[src/rtl/decode_pkg.sv]
// decode_pkg: shared types and constants for the decode stage.
//   ctrl_t     - packed control bundle carried down the pipeline
//   OP_*       - supported primary opcodes (instruction bits 31:26)
//   IMM_*      - ALU function codes for immediate-form ALU ops, placed in ctrl_t.other
//   decode_op  - opcode -> control bundle
//   op_reads_rt- whether an opcode sources its rt field as a register operand
package decode_pkg;

    localparam logic [5:0] OP_RTYPE = 6'h00;
    localparam logic [5:0] OP_LW    = 6'h23;
    localparam logic [5:0] OP_SW    = 6'h2B;
    localparam logic [5:0] OP_BEQ   = 6'h04;
    localparam logic [5:0] OP_ADDI  = 6'h08;
    localparam logic [5:0] OP_ANDI  = 6'h0C;
    localparam logic [5:0] OP_ORI   = 6'h0D;

    // aluop=2'b11 marks an immediate ALU op; 'other' then selects the function.
    localparam logic [3:0] IMM_ADD = 4'h0;
    localparam logic [3:0] IMM_AND = 4'h1;
    localparam logic [3:0] IMM_OR  = 4'h2;

    typedef struct packed {
        logic       regdst;
        logic       branch;
        logic       memread;
        logic       memtoreg;
        logic       memwrite;
        logic       alusrc;
        logic       regwrite;
        logic [1:0] aluop;
        logic [3:0] other;
        logic       zext;
        logic       illegal;
    } ctrl_t;

    function automatic ctrl_t decode_op(input logic [5:0] op);
        ctrl_t c;
        c = '0;
        case (op)
            OP_RTYPE: begin
                c.regdst   = 1'b1;
                c.regwrite = 1'b1;
                c.aluop    = 2'b10;
            end
            OP_LW: begin
                c.memread  = 1'b1;
                c.memtoreg = 1'b1;
                c.alusrc   = 1'b1;
                c.regwrite = 1'b1;
            end
            OP_SW: begin
                c.memwrite = 1'b1;
                c.alusrc   = 1'b1;
            end
            OP_BEQ: begin
                c.branch = 1'b1;
                c.aluop  = 2'b01;
            end
            OP_ADDI: begin
                c.alusrc   = 1'b1;
                c.regwrite = 1'b1;
                c.aluop    = 2'b11;
                c.other    = IMM_ADD;
            end
            OP_ANDI: begin
                c.alusrc   = 1'b1;
                c.regwrite = 1'b1;
                c.aluop    = 2'b11;
                c.other    = IMM_AND;
                c.zext     = 1'b1;
            end
            OP_ORI: begin
                c.alusrc   = 1'b1;
                c.regwrite = 1'b1;
                c.aluop    = 2'b11;
                c.other    = IMM_OR;
                c.zext     = 1'b1;
            end
            default: c.illegal = 1'b1;
        endcase
        return c;
    endfunction

    function automatic logic op_reads_rt(input logic [5:0] op);
        return (op == OP_RTYPE) || (op == OP_BEQ) || (op == OP_SW);
    endfunction

endpackage

[src/rtl/decode_pipe_regbank.sv]
// register_bank_p: NREG x DATA_W register file.
//   i_clk, i_rst         - clock, synchronous active-high reset (clears every entry)
//   i_we/i_waddr/i_wdata - synchronous write port
//   i_raddr_a/o_rdata_a  - asynchronous read port A
//   i_raddr_b/o_rdata_b  - asynchronous read port B
// Entry 0 and any address >= NREG read as zero and are never written.
// With BYPASS_EN!=0 a read of the address being written returns the write data.
module register_bank_p #(
    parameter int DATA_W    = 32,
    parameter int NREG      = 32,
    parameter int BYPASS_EN = 1
) (
    input  logic              i_clk,
    input  logic              i_rst,
    input  logic              i_we,
    input  logic [4:0]        i_waddr,
    input  logic [DATA_W-1:0] i_wdata,
    input  logic [4:0]        i_raddr_a,
    input  logic [4:0]        i_raddr_b,
    output logic [DATA_W-1:0] o_rdata_a,
    output logic [DATA_W-1:0] o_rdata_b
);

    localparam int         REG_AW = (NREG > 1) ? $clog2(NREG) : 1;
    localparam logic [5:0] NREG_L = 6'(NREG);

    logic [DATA_W-1:0] regs_q [NREG];
    logic [NREG-1:0]   wr_sel;
    logic              wr_en;
    logic [4:0]        raddr [2];

    assign wr_en    = i_we && (i_waddr != 5'd0) && ({1'b0, i_waddr} < NREG_L);
    assign raddr[0] = i_raddr_a;
    assign raddr[1] = i_raddr_b;

    genvar gi;
    generate
        for (gi = 0; gi < NREG; gi++) begin : g_wsel
            assign wr_sel[gi] = wr_en && (i_waddr == 5'(gi));
        end

        for (gi = 0; gi < 2; gi++) begin : g_rd
            logic [DATA_W-1:0] data;
            always_comb begin
                data = '0;
                if ((raddr[gi] != 5'd0) && ({1'b0, raddr[gi]} < NREG_L)) begin
                    if ((BYPASS_EN != 0) && wr_en && (i_waddr == raddr[gi]))
                        data = i_wdata;
                    else
                        data = regs_q[raddr[gi][REG_AW-1:0]];
                end
            end
        end
    endgenerate

    assign o_rdata_a = g_rd[0].data;
    assign o_rdata_b = g_rd[1].data;

    always_ff @(posedge i_clk) begin
        if (i_rst) begin
            for (int i = 0; i < NREG; i++) regs_q[i] <= '0;
        end else begin
            for (int i = 0; i < NREG; i++)
                if (wr_sel[i]) regs_q[i] <= i_wdata;
        end
    end

endmodule

[src/rtl/decode_pipe.sv]
// decode_pipe: instruction decode stage with register read, load-use hazard
// detection and the decode/execute pipeline register.
//   i_clk, i_rst                 - clock, synchronous active-high reset
//   i_valid, i_data_Instr        - fetched instruction and its valid
//   i_addr_NextPC                - PC+4 of that instruction, passed through
//   i_hold                       - downstream stall: freeze the output register
//   i_flush                      - branch taken: kill the instruction in decode
//   i_ex_memread, i_ex_rt        - load currently in EX and its destination
//   i_con_RegWr/i_addr_WrReg/i_data_WrData - writeback port (never blocked)
//   o_stall                      - freeze fetch (hazard or hold, unless flushing)
//   o_valid, o_ctrl, o_data_*, o_addr_* - registered stage outputs
module decode_pipe
    import decode_pkg::*;
#(
    parameter int DATA_W    = 32,
    parameter int NREG      = 32,
    parameter int BYPASS_EN = 1
) (
    input  logic              i_clk,
    input  logic              i_rst,
    input  logic              i_valid,
    input  logic [31:0]       i_data_Instr,
    input  logic [31:0]       i_addr_NextPC,
    input  logic              i_hold,
    input  logic              i_flush,
    input  logic              i_ex_memread,
    input  logic [4:0]        i_ex_rt,
    input  logic              i_con_RegWr,
    input  logic [4:0]        i_addr_WrReg,
    input  logic [DATA_W-1:0] i_data_WrData,
    output logic              o_stall,
    output logic              o_valid,
    output ctrl_t             o_ctrl,
    output logic [31:0]       o_addr_NextPC,
    output logic [DATA_W-1:0] o_data_rs,
    output logic [DATA_W-1:0] o_data_rt,
    output logic [DATA_W-1:0] o_data_Imm,
    output logic [4:0]        o_addr_rs,
    output logic [4:0]        o_addr_rt,
    output logic [4:0]        o_addr_rd
);

    logic [5:0]        opcode;
    logic [4:0]        rs_addr, rt_addr, rd_addr;
    logic [15:0]       imm16;
    ctrl_t             ctrl_dec;
    logic [DATA_W-1:0] imm_ext, rs_data, rt_data;
    logic              hazard;

    assign opcode  = i_data_Instr[31:26];
    assign rs_addr = i_data_Instr[25:21];
    assign rt_addr = i_data_Instr[20:16];
    assign rd_addr = i_data_Instr[15:11];
    assign imm16   = i_data_Instr[15:0];

    assign ctrl_dec = decode_op(opcode);
    assign imm_ext  = ctrl_dec.zext ? {{(DATA_W-16){1'b0}}, imm16}
                                    : {{(DATA_W-16){imm16[15]}}, imm16};

    // Load-use: the load in EX cannot forward in time, so hold fetch one cycle.
    assign hazard = i_valid && i_ex_memread && (i_ex_rt != 5'd0) &&
                    ((i_ex_rt == rs_addr) || ((i_ex_rt == rt_addr) && op_reads_rt(opcode)));

    assign o_stall = (hazard || i_hold) && !i_flush && !i_rst;

    register_bank_p #(
        .DATA_W    (DATA_W),
        .NREG      (NREG),
        .BYPASS_EN (BYPASS_EN)
    ) u_regbank (
        .i_clk     (i_clk),
        .i_rst     (i_rst),
        .i_we      (i_con_RegWr),
        .i_waddr   (i_addr_WrReg),
        .i_wdata   (i_data_WrData),
        .i_raddr_a (rs_addr),
        .i_raddr_b (rt_addr),
        .o_rdata_a (rs_data),
        .o_rdata_b (rt_data)
    );

    logic              valid_q, valid_d;
    ctrl_t             ctrl_q, ctrl_d;
    logic [31:0]       next_pc_q, next_pc_d;
    logic [DATA_W-1:0] data_rs_q, data_rs_d, data_rt_q, data_rt_d, imm_q, imm_d;
    logic [4:0]        addr_rs_q, addr_rs_d, addr_rt_q, addr_rt_d, addr_rd_q, addr_rd_d;

    // Priority: flush > hold > bubble (hazard / no input) > capture.
    // Bubbles clear only valid and ctrl; the data fields are don't-care.
    always_comb begin
        valid_d   = valid_q;
        ctrl_d    = ctrl_q;
        next_pc_d = next_pc_q;
        data_rs_d = data_rs_q;
        data_rt_d = data_rt_q;
        imm_d     = imm_q;
        addr_rs_d = addr_rs_q;
        addr_rt_d = addr_rt_q;
        addr_rd_d = addr_rd_q;
        if (i_flush) begin
            valid_d = 1'b0;
            ctrl_d  = '0;
        end else if (i_hold) begin
            valid_d = valid_q;
        end else if (hazard || !i_valid) begin
            valid_d = 1'b0;
            ctrl_d  = '0;
        end else begin
            valid_d   = 1'b1;
            ctrl_d    = ctrl_dec;
            next_pc_d = i_addr_NextPC;
            data_rs_d = rs_data;
            data_rt_d = rt_data;
            imm_d     = imm_ext;
            addr_rs_d = rs_addr;
            addr_rt_d = rt_addr;
            addr_rd_d = rd_addr;
        end
    end

    always_ff @(posedge i_clk) begin
        if (i_rst) begin
            valid_q   <= 1'b0;
            ctrl_q    <= '0;
            next_pc_q <= '0;
            data_rs_q <= '0;
            data_rt_q <= '0;
            imm_q     <= '0;
            addr_rs_q <= '0;
            addr_rt_q <= '0;
            addr_rd_q <= '0;
        end else begin
            valid_q   <= valid_d;
            ctrl_q    <= ctrl_d;
            next_pc_q <= next_pc_d;
            data_rs_q <= data_rs_d;
            data_rt_q <= data_rt_d;
            imm_q     <= imm_d;
            addr_rs_q <= addr_rs_d;
            addr_rt_q <= addr_rt_d;
            addr_rd_q <= addr_rd_d;
        end
    end

    assign o_valid       = valid_q;
    assign o_ctrl        = ctrl_q;
    assign o_addr_NextPC = next_pc_q;
    assign o_data_rs     = data_rs_q;
    assign o_data_rt     = data_rt_q;
    assign o_data_Imm    = imm_q;
    assign o_addr_rs     = addr_rs_q;
    assign o_addr_rt     = addr_rt_q;
    assign o_addr_rd     = addr_rd_q;

endmodule
[config.mk]
export PLATFORM = asap7
export DESIGN_NAME = decode_pipe
export DESIGN_NICKNAME = d
export VERILOG_FILES = /design/src/rtl/decode_pkg.sv /design/src/rtl/decode_pipe_regbank.sv /design/src/rtl/decode_pipe.sv
export SDC_FILE = /design/constraint.sdc
export NUM_CORES = 2
export LEC_CHECK = 0
export ABC_AREA = 1
export BUFFER_PORTS_ARGS = -buffer_cell BUFx2_ASAP7_75t_R
export CAP_MARGIN = 5
export CELL_PAD_IN_SITES_DETAIL_PLACEMENT = 1
export CELL_PAD_IN_SITES_GLOBAL_PLACEMENT = 2
export CORE_MARGIN = 1
export CORE_UTILIZATION = 40
export CORNER = WC
export DETAILED_ROUTE_END_ITERATION = 10
export PLACE_DENSITY_LB_ADDON = 0.08
export SYNTH_ARGS = -nofsm -noshare
export SYNTH_HDL_FRONTEND = slang
export SYNTH_SLANG_ARGS = --single-unit
[constraint.sdc]
# times in ps, capacitances in fF
create_clock -name i_clk -period 580 [get_ports i_clk]
set_clock_uncertainty 10 [all_clocks]
set_input_delay 58 -clock i_clk [delete_from_list [all_inputs] [get_ports i_clk]]
set_output_delay 58 -clock i_clk [all_outputs]
set_load 1 [all_outputs]
# Word-level counts from Yosys, hierarchy flattened
# Memories as Yosys holds them, arrays and structs flattened.
# Index checks and enable logic that the tools add are counted.
# totals
regBits,159
latch_bits,0
mem_bits_rw,1024
romBits,0
input_bits,113
output_inout_bits,160
elab_cells,305
mem_count,1
# classes
addsub,0
mul,0
n_div,0
magnitude_cmp,0
eq_ne,41
shifts,0
mux,147
bitwise,35
n_reduce_logical,62
# memory_table
name,words,word_bits,rd,rd_ports_with_merged_regs,wr,line,text
u_regbank.regs_q,32,32,2,0,32,decode_pipe_regbank.sv:27,logic [DATA_W-1:0] regs_q [NREG];
# ops
op,n
32-bit two-way mux,37
1-bit two-way mux,106
"5-bit equality test, second input constant",16
1-bit logical AND,41
"5-bit by 4-bit equality test with 1-bit output, second input constant",8
1-bit bitwise OR,32
"5-bit by 3-bit equality test with 1-bit output, second input constant",4
5-bit equality test,4
5-bit nonzero test,4
"6-bit by 4-bit equality test with 1-bit output, second input constant",3
15-bit two-way mux,1
"6-bit equality test, second input constant",2
"5-bit by 2-bit equality test with 1-bit output, second input constant",2
5-bit OR reduction,2
7-bit OR reduction,1
"6-bit by 3-bit equality test with 1-bit output, second input constant",1
6-bit logical NOT,1
2-bit case mux with 3 select lines,1
"5-bit by 1-bit equality test with 1-bit output, second input constant",1
5-bit logical NOT,1
1-bit logical OR,5
2-bit case mux with 2 select lines,1
2-bit OR reduction,2
1-bit logical NOT,3
4 further kinds,6

# Longest topological paths before layout
# depth
ltp_word,9
depth_mapped,12
depth_no_buf,9

# Modules after synthesis
# A second synthesis with hierarchy kept.
# hier_totals
cells_unflattened,7752
hier_area_um2,996.908
# modules_own_cells
mod,instances,cells_per_inst,area_per_inst_um2,seq_area_each_um2
register_bank_p,1,6896,881.930,289.267
decode_pipe,1,856,114.978,39.658

# Least setup slack after synthesis
# Ideal clock, no wire load.
# synth_timing
path_kind,input-to-reg
startpoint,input port i_data_Instr[24]
endpoint,"register data_rs_q[0], in the netlist o_data_rs[0]"
arrival_time_ps,410.9
setup_slack_ps,129.2
stages,12
n_path_buf,4
cell_sequence,BUFx2 XNOR2x1 NAND3x1 NOR2x1 AOI21x1 OAI21x1 BUFx6f NOR2x2 BUFx6f BUFx12f OAI21x1 AOI21x1
# synth_between
elab_chain_cells,6
elab_cells_between_ends,12
classes_between,eq/ne (2); mux (2); bitwise (1); reduce/logical (6); memory (1)
# synth_lines
item,line,text
start: declaration,decode_pipe.sv:22,"input logic [31:0] i_data_Instr,"
"parallel branches: the longest is 6 deep, another holds memory read 32 x 32 bit",--,
end signal: assignment,decode_pipe.sv:136,data_rs_q <= data_rs_d;
end: declaration,decode_pipe.sv:85,"logic [DATA_W-1:0] data_rs_q, data_rs_d, data_rt_q, data_rt_d, imm_q, imm_d;"
# Several ways; the timed one is not identified.
# A chain may end at the register's enable or synchronous reset.

# Worst setup path after layout
# layout_timing
startpoint,input port i_data_Instr[25]
endpoint,"register next_pc_q[26], in the netlist o_addr_NextPC[26]"
# layout_between
elab_chain_cells,6
# layout_lines
item,line,text
5-bit equality test,decode_pipe.sv:62,((i_ex_rt == rs_addr) || ((i_ex_rt == rt_addr) && op_reads_rt(opcode)));
1-bit logical OR,decode_pipe.sv:62,
1-bit logical AND,decode_pipe.sv:61,assign hazard = i_valid && i_ex_memread && (i_ex_rt != 5'd0) &&
1-bit logical OR,decode_pipe.sv:105,end else if (hazard || !i_valid) begin
1-bit NOT (no line),--,
3-bit AND reduction (no line),--,
end signal: assignment,decode_pipe.sv:135,next_pc_q <= next_pc_d;
end: declaration,decode_pipe.sv:84,"logic [31:0] next_pc_q, next_pc_d;"
# Every way passes these cells.

==> impl_table.tex <==
\begin{tabular}{lr}
\hline
Metric & Value \\
\hline
\multicolumn{2}{l}{\textbf{Global route}} \\
First-pass GRT wire length & 52.9 mm \\
Maximum number of pins on one net before global-route repair & 65 \\
Overall fraction of global-route tracks in use & 15.6\% \\
Aggregate global routing overflow & 0 \\
Number of global-route vias before repair & 74,313 \\
\multicolumn{2}{l}{\textbf{CTS}} \\
\# H-tree levels & 3 \\
CTS sink cnt & 1,128 \\
Clk Latency, worst-skew pair & 140 ps \\
Total of cells resized after clock tree synthesis & 0 \\
Total setup buffers inserted after CTS & 0 \\
Maximum number of buffers from clock root to sink & 3 \\
Hold buffers post-CTS & 234 \\
Number of buffers inserted during clock tree synthesis & 74 \\
Post-CTS clock slew at the launch and capture registers of the worst setup and hold paths & 20 ps \\
Root buffer selected by CTS & BUFx16f \\
CTS tree & built \\
\multicolumn{2}{l}{\textbf{STA}} \\
Number of hold violations in the final report & 0 \\
Max-Slew Margin vs Limit & 10.3\% \\
Highest achievable clock rate & 2070 MHz \\
Transition time of the tightest slew-check pin & 287 ps \\
Setup repair after global routing missed its margin & no \\
Period utilization & 83.3\% \\
Worst hold slack & 22.8 ps \\
Post-layout minimum cycle time & 483 ps \\
TNS Setup & 0 ps \\
Number of setup violations in the final report & 0 \\
Number of pins with negative max-slew slack in the final report & 0 \\
Worst-case setup margin in the final layout & 96.9 ps \\
\multicolumn{2}{l}{\textbf{Logic synthesis}} \\
Post-synth cell types & 33 \\
Area share of the leading cell type in the synthesized netlist & 30.7\% \\
Adder-cell share of the synthesized area & 0\% \\
Number of register bits inferred by synthesis & 1,128 \\
Cells after synthesis & 9,049 \\
Post-synthesis xor/xnor area fraction & 0.311\% \\
Combinational family with the most area after synthesis & compound AO/OA/AOI/OAI gates \\
Yosys warning count & 1 \\
Simple logic cell fraction of the synthesized area & 22.6\% \\
Post-synth top area cell & DFFHQNx1 \\
Compound-Gate Fraction of Synth Area & 35.3\% \\
Most common flop cell mapped by yosys & DFFHQNx1 \\
Post-synthesis instance area & 0.00107 mm2 \\
Largest cells by area after synthesis & DFFHQNx1 31\%, OAI21x1 15\%, AOI21x1 9.9\% \\
Sequential fraction of the synthesis area & 30.7\% \\
Average instance area after synthesis & 0.118 um2 \\
Proportion of synthesized flip-flops having asynchronous set or reset & 0\% \\
\multicolumn{2}{l}{\textbf{Power}} \\
Peak supply drop & 0.00314 V \\
Leak & 14,100 nW \\
Combinational fraction of design power & 17.8\% \\
Portion of total power attributed to sequential cells & 41.2\% \\
Cell Int Power & 3.31 mW \\
Power per cell area & 3990 mW/mm2 \\
Switching power as a share of total power & 27.7\% \\
NetSw & 1.27 mW \\
Share of power burned in the clock network & 41.0\% \\
\multicolumn{2}{l}{\textbf{Die}} \\
Starting density of the core & 40.2\% \\
\# rows & 191 \\
Boundary Pins & 273 \\
Die outline area & 0.00289 mm2 \\
Horizontal extent of the die & 53.7 um \\
Area of the core & 0.00267 mm2 \\
Die span in y & 53.7 um \\
\multicolumn{2}{l}{\textbf{Job}} \\
Number of max-cap violations & 0 \\
\multicolumn{2}{l}{\textbf{Drt}} \\
Number of DRC violations after detailed-routing iteration 0 & 1,157 \\
M3 Wirelength & 19.2 mm \\
Via count of the routed design & 84,634 \\
Wire length on M2 & 15.1 mm \\
Detailed Route WL & 38.6 mm \\
Antenna-violating nets left & 0 \\
Number of vias per cell after detailed routing & 8.56 \\
M4 routed WL & 3.25 mm \\
Number of iterations in the first detailed-routing pass & 4 \\
Average wire per cell in the routed design & 3.91 um \\
Top routing layer in use & M6 \\
Number of design rule violations left after detail routing & 0 \\
\multicolumn{2}{l}{\textbf{Placed design}} \\
Post-placement setup slack & 14.5 ps \\
Routability congestion estimate & 0.595 \\
Detail Placement HPWL & 26.6 mm \\
Port buffer count & 270 \\
\multicolumn{2}{l}{\textbf{Finish}} \\
Share of post-route cells with drive strength above 1 & 22.8\% \\
Diode insertion count for antenna repair & 0 \\
P\&R area growth vs syn & 7.64\% \\
Final Net Count & 9,367 \\
\multicolumn{2}{l}{\textbf{Worst hold path}} \\
Worst hold path class & in -> reg \\
\multicolumn{2}{l}{\textbf{Critical path}} \\
Peak per-stage delay on the critical path & 97 ps \\
Crit path DAT & 583 ps \\
Cell Chain, Critical Path & BUFx2, BUFx3, XNOR2x1, NAND3x1, NOR2x1, AOI21x1, OAI21x1, NOR2x2, BUFx5, NAND2x1, BUFx2, AOI21x1, BUFx2 \\
Slowest CP cell & BUFx5 \\
Endpoint class of the critical path & flip-flop \\
Type of the worst setup path & in -> reg \\
Type of origin of the critical path & input pin \\
Required @ worst endpoint & 680 ps \\
CP most frequent cell & BUFx2 \\
Crit-path max FO & 49 \\
\multicolumn{2}{l}{\textbf{Status}} \\
Result of the run & finished clean \\
\hline
\end{tabular}
## stage by stage
stage	cells	total power, mW	utilization, %	instance area (um2)
2_1_floorplan	9050	2.56	-	1070
3_3_place_gp	9519	2.74	41.1	1100
3_5_place_dp	9519	2.75	41.1	1100
4_1_cts	9883	4.60	43.2	1150
5_1_grt	9883	4.69	43.2	1150
6_report	9883	4.60	43.2	1150
## cell usage after synthesis (6+ instances only)
master and n:
DFFHQNx1 1128, XNOR2x2 12, AO22x1 180, BUFx3 107, NOR2x1 761, AOI21x1 909, AO21x1 451, BUFx12f 8
AND3x1 300, OAI21x1 1344, BUFx4 10, BUFx5 24, AND2x2 589, BUFx2 771, NAND2x1 857, INVx2 6
NOR3x1 128, XNOR2x1 8, INVx1 1069, AO22x2 300, AO32x1 64
## worst paths after layout
kind                            cells after the start  slack [ps]                                   from                        endpoint
worst min register to register                      3          84         o_addr_NextPC[10]$_SDFFE_PP0P_  o_addr_NextPC[10]$_SDFFE_PP0P_
worst min-delay path                                6          23                      i_addr_NextPC[10]  o_addr_NextPC[10]$_SDFFE_PP0P_
worst max-delay path                               13          97                       i_data_Instr[25]  o_addr_NextPC[26]$_SDFFE_PP0P_
worst max register to register                      9         198  u_regbank.regs_q[14][1]$_SDFFCE_PN0P_       o_data_rs[1]$_SDFFE_PP0P_
## routing by layer
metal / up-vias / GRT usage [%]
M6: 0 / 0
M7: - / 0
M3: 4301 / 32.8
M2: 49839 / 36.2
M1: 29895 / -
M5: 4 / 2.92
M4: 595 / 3.39
## flip-flops by register name, indices dropped and copies added, names as in the netlist
signal	cells
u_regbank.regs_q	992
o_addr_NextPC	32
o_data_rs	32
o_data_rt	32
o_data_Imm	17
o_ctrl	12
o_addr_rs	5
o_addr_rt	5
o_valid	1
## power groups by stage
stage / registers [mW] / clock network [mW] / logic, mW
floorplan: 1.95 / 0 / 0.606
global placement: 1.95 / 0 / 0.791
detailed placement: 1.95 / 0 / 0.794
CTS: 1.90 / 1.89 / 0.814
global route: 1.90 / 1.95 / 0.848
finish: 1.89 / 1.88 / 0.818
## cell families after synthesis
| kind of cell | count (synthesis) |
|---|---|
| flip-flops | 1128 |
| buffers and inverters | 1999 |
| AO/OA/AOI/OAI | 3251 |
| other | 1 |
| AND/OR/NAND/NOR | 2650 |
| XOR/XNOR | 20 |
## placed cells by master, fill, tap and decap left out, types with 119 or more instances in the layout
cell type     n
OAI21x1    1344
DFFHQNx1   1128
INVx1      1046
AOI21x1     909
NAND2x1     857
NOR2x1      761
BUFx2       688
AND2x2      589
AO21x1      449
AND3x1      300
AO22x2      300
BUFx6f      198
AO22x1      180
NOR3x1      128
BUFx3       119
## worst max-delay path: cells and delay by family
kind | cells | cell delay [ps]
AO/OA/AOI/OAI | 3 | 72
XOR/XNOR | 1 | 49
buffers and inverters | 5 | 249
AND/OR/NAND/NOR | 4 | 117
## layout make-up
type	count	area, um2
repair buffers	1052	96.2
clock buffers	124	39.1
fillers	17212	1510
tie cells	2	0.0875
inverters	1075	48.0
multi-input cells	5921	622
well taps	575	16.8
flip-flops and latches	1128	329
clock inverters	6	0.787
Note: power is estimated with default switching activity, not from simulation.
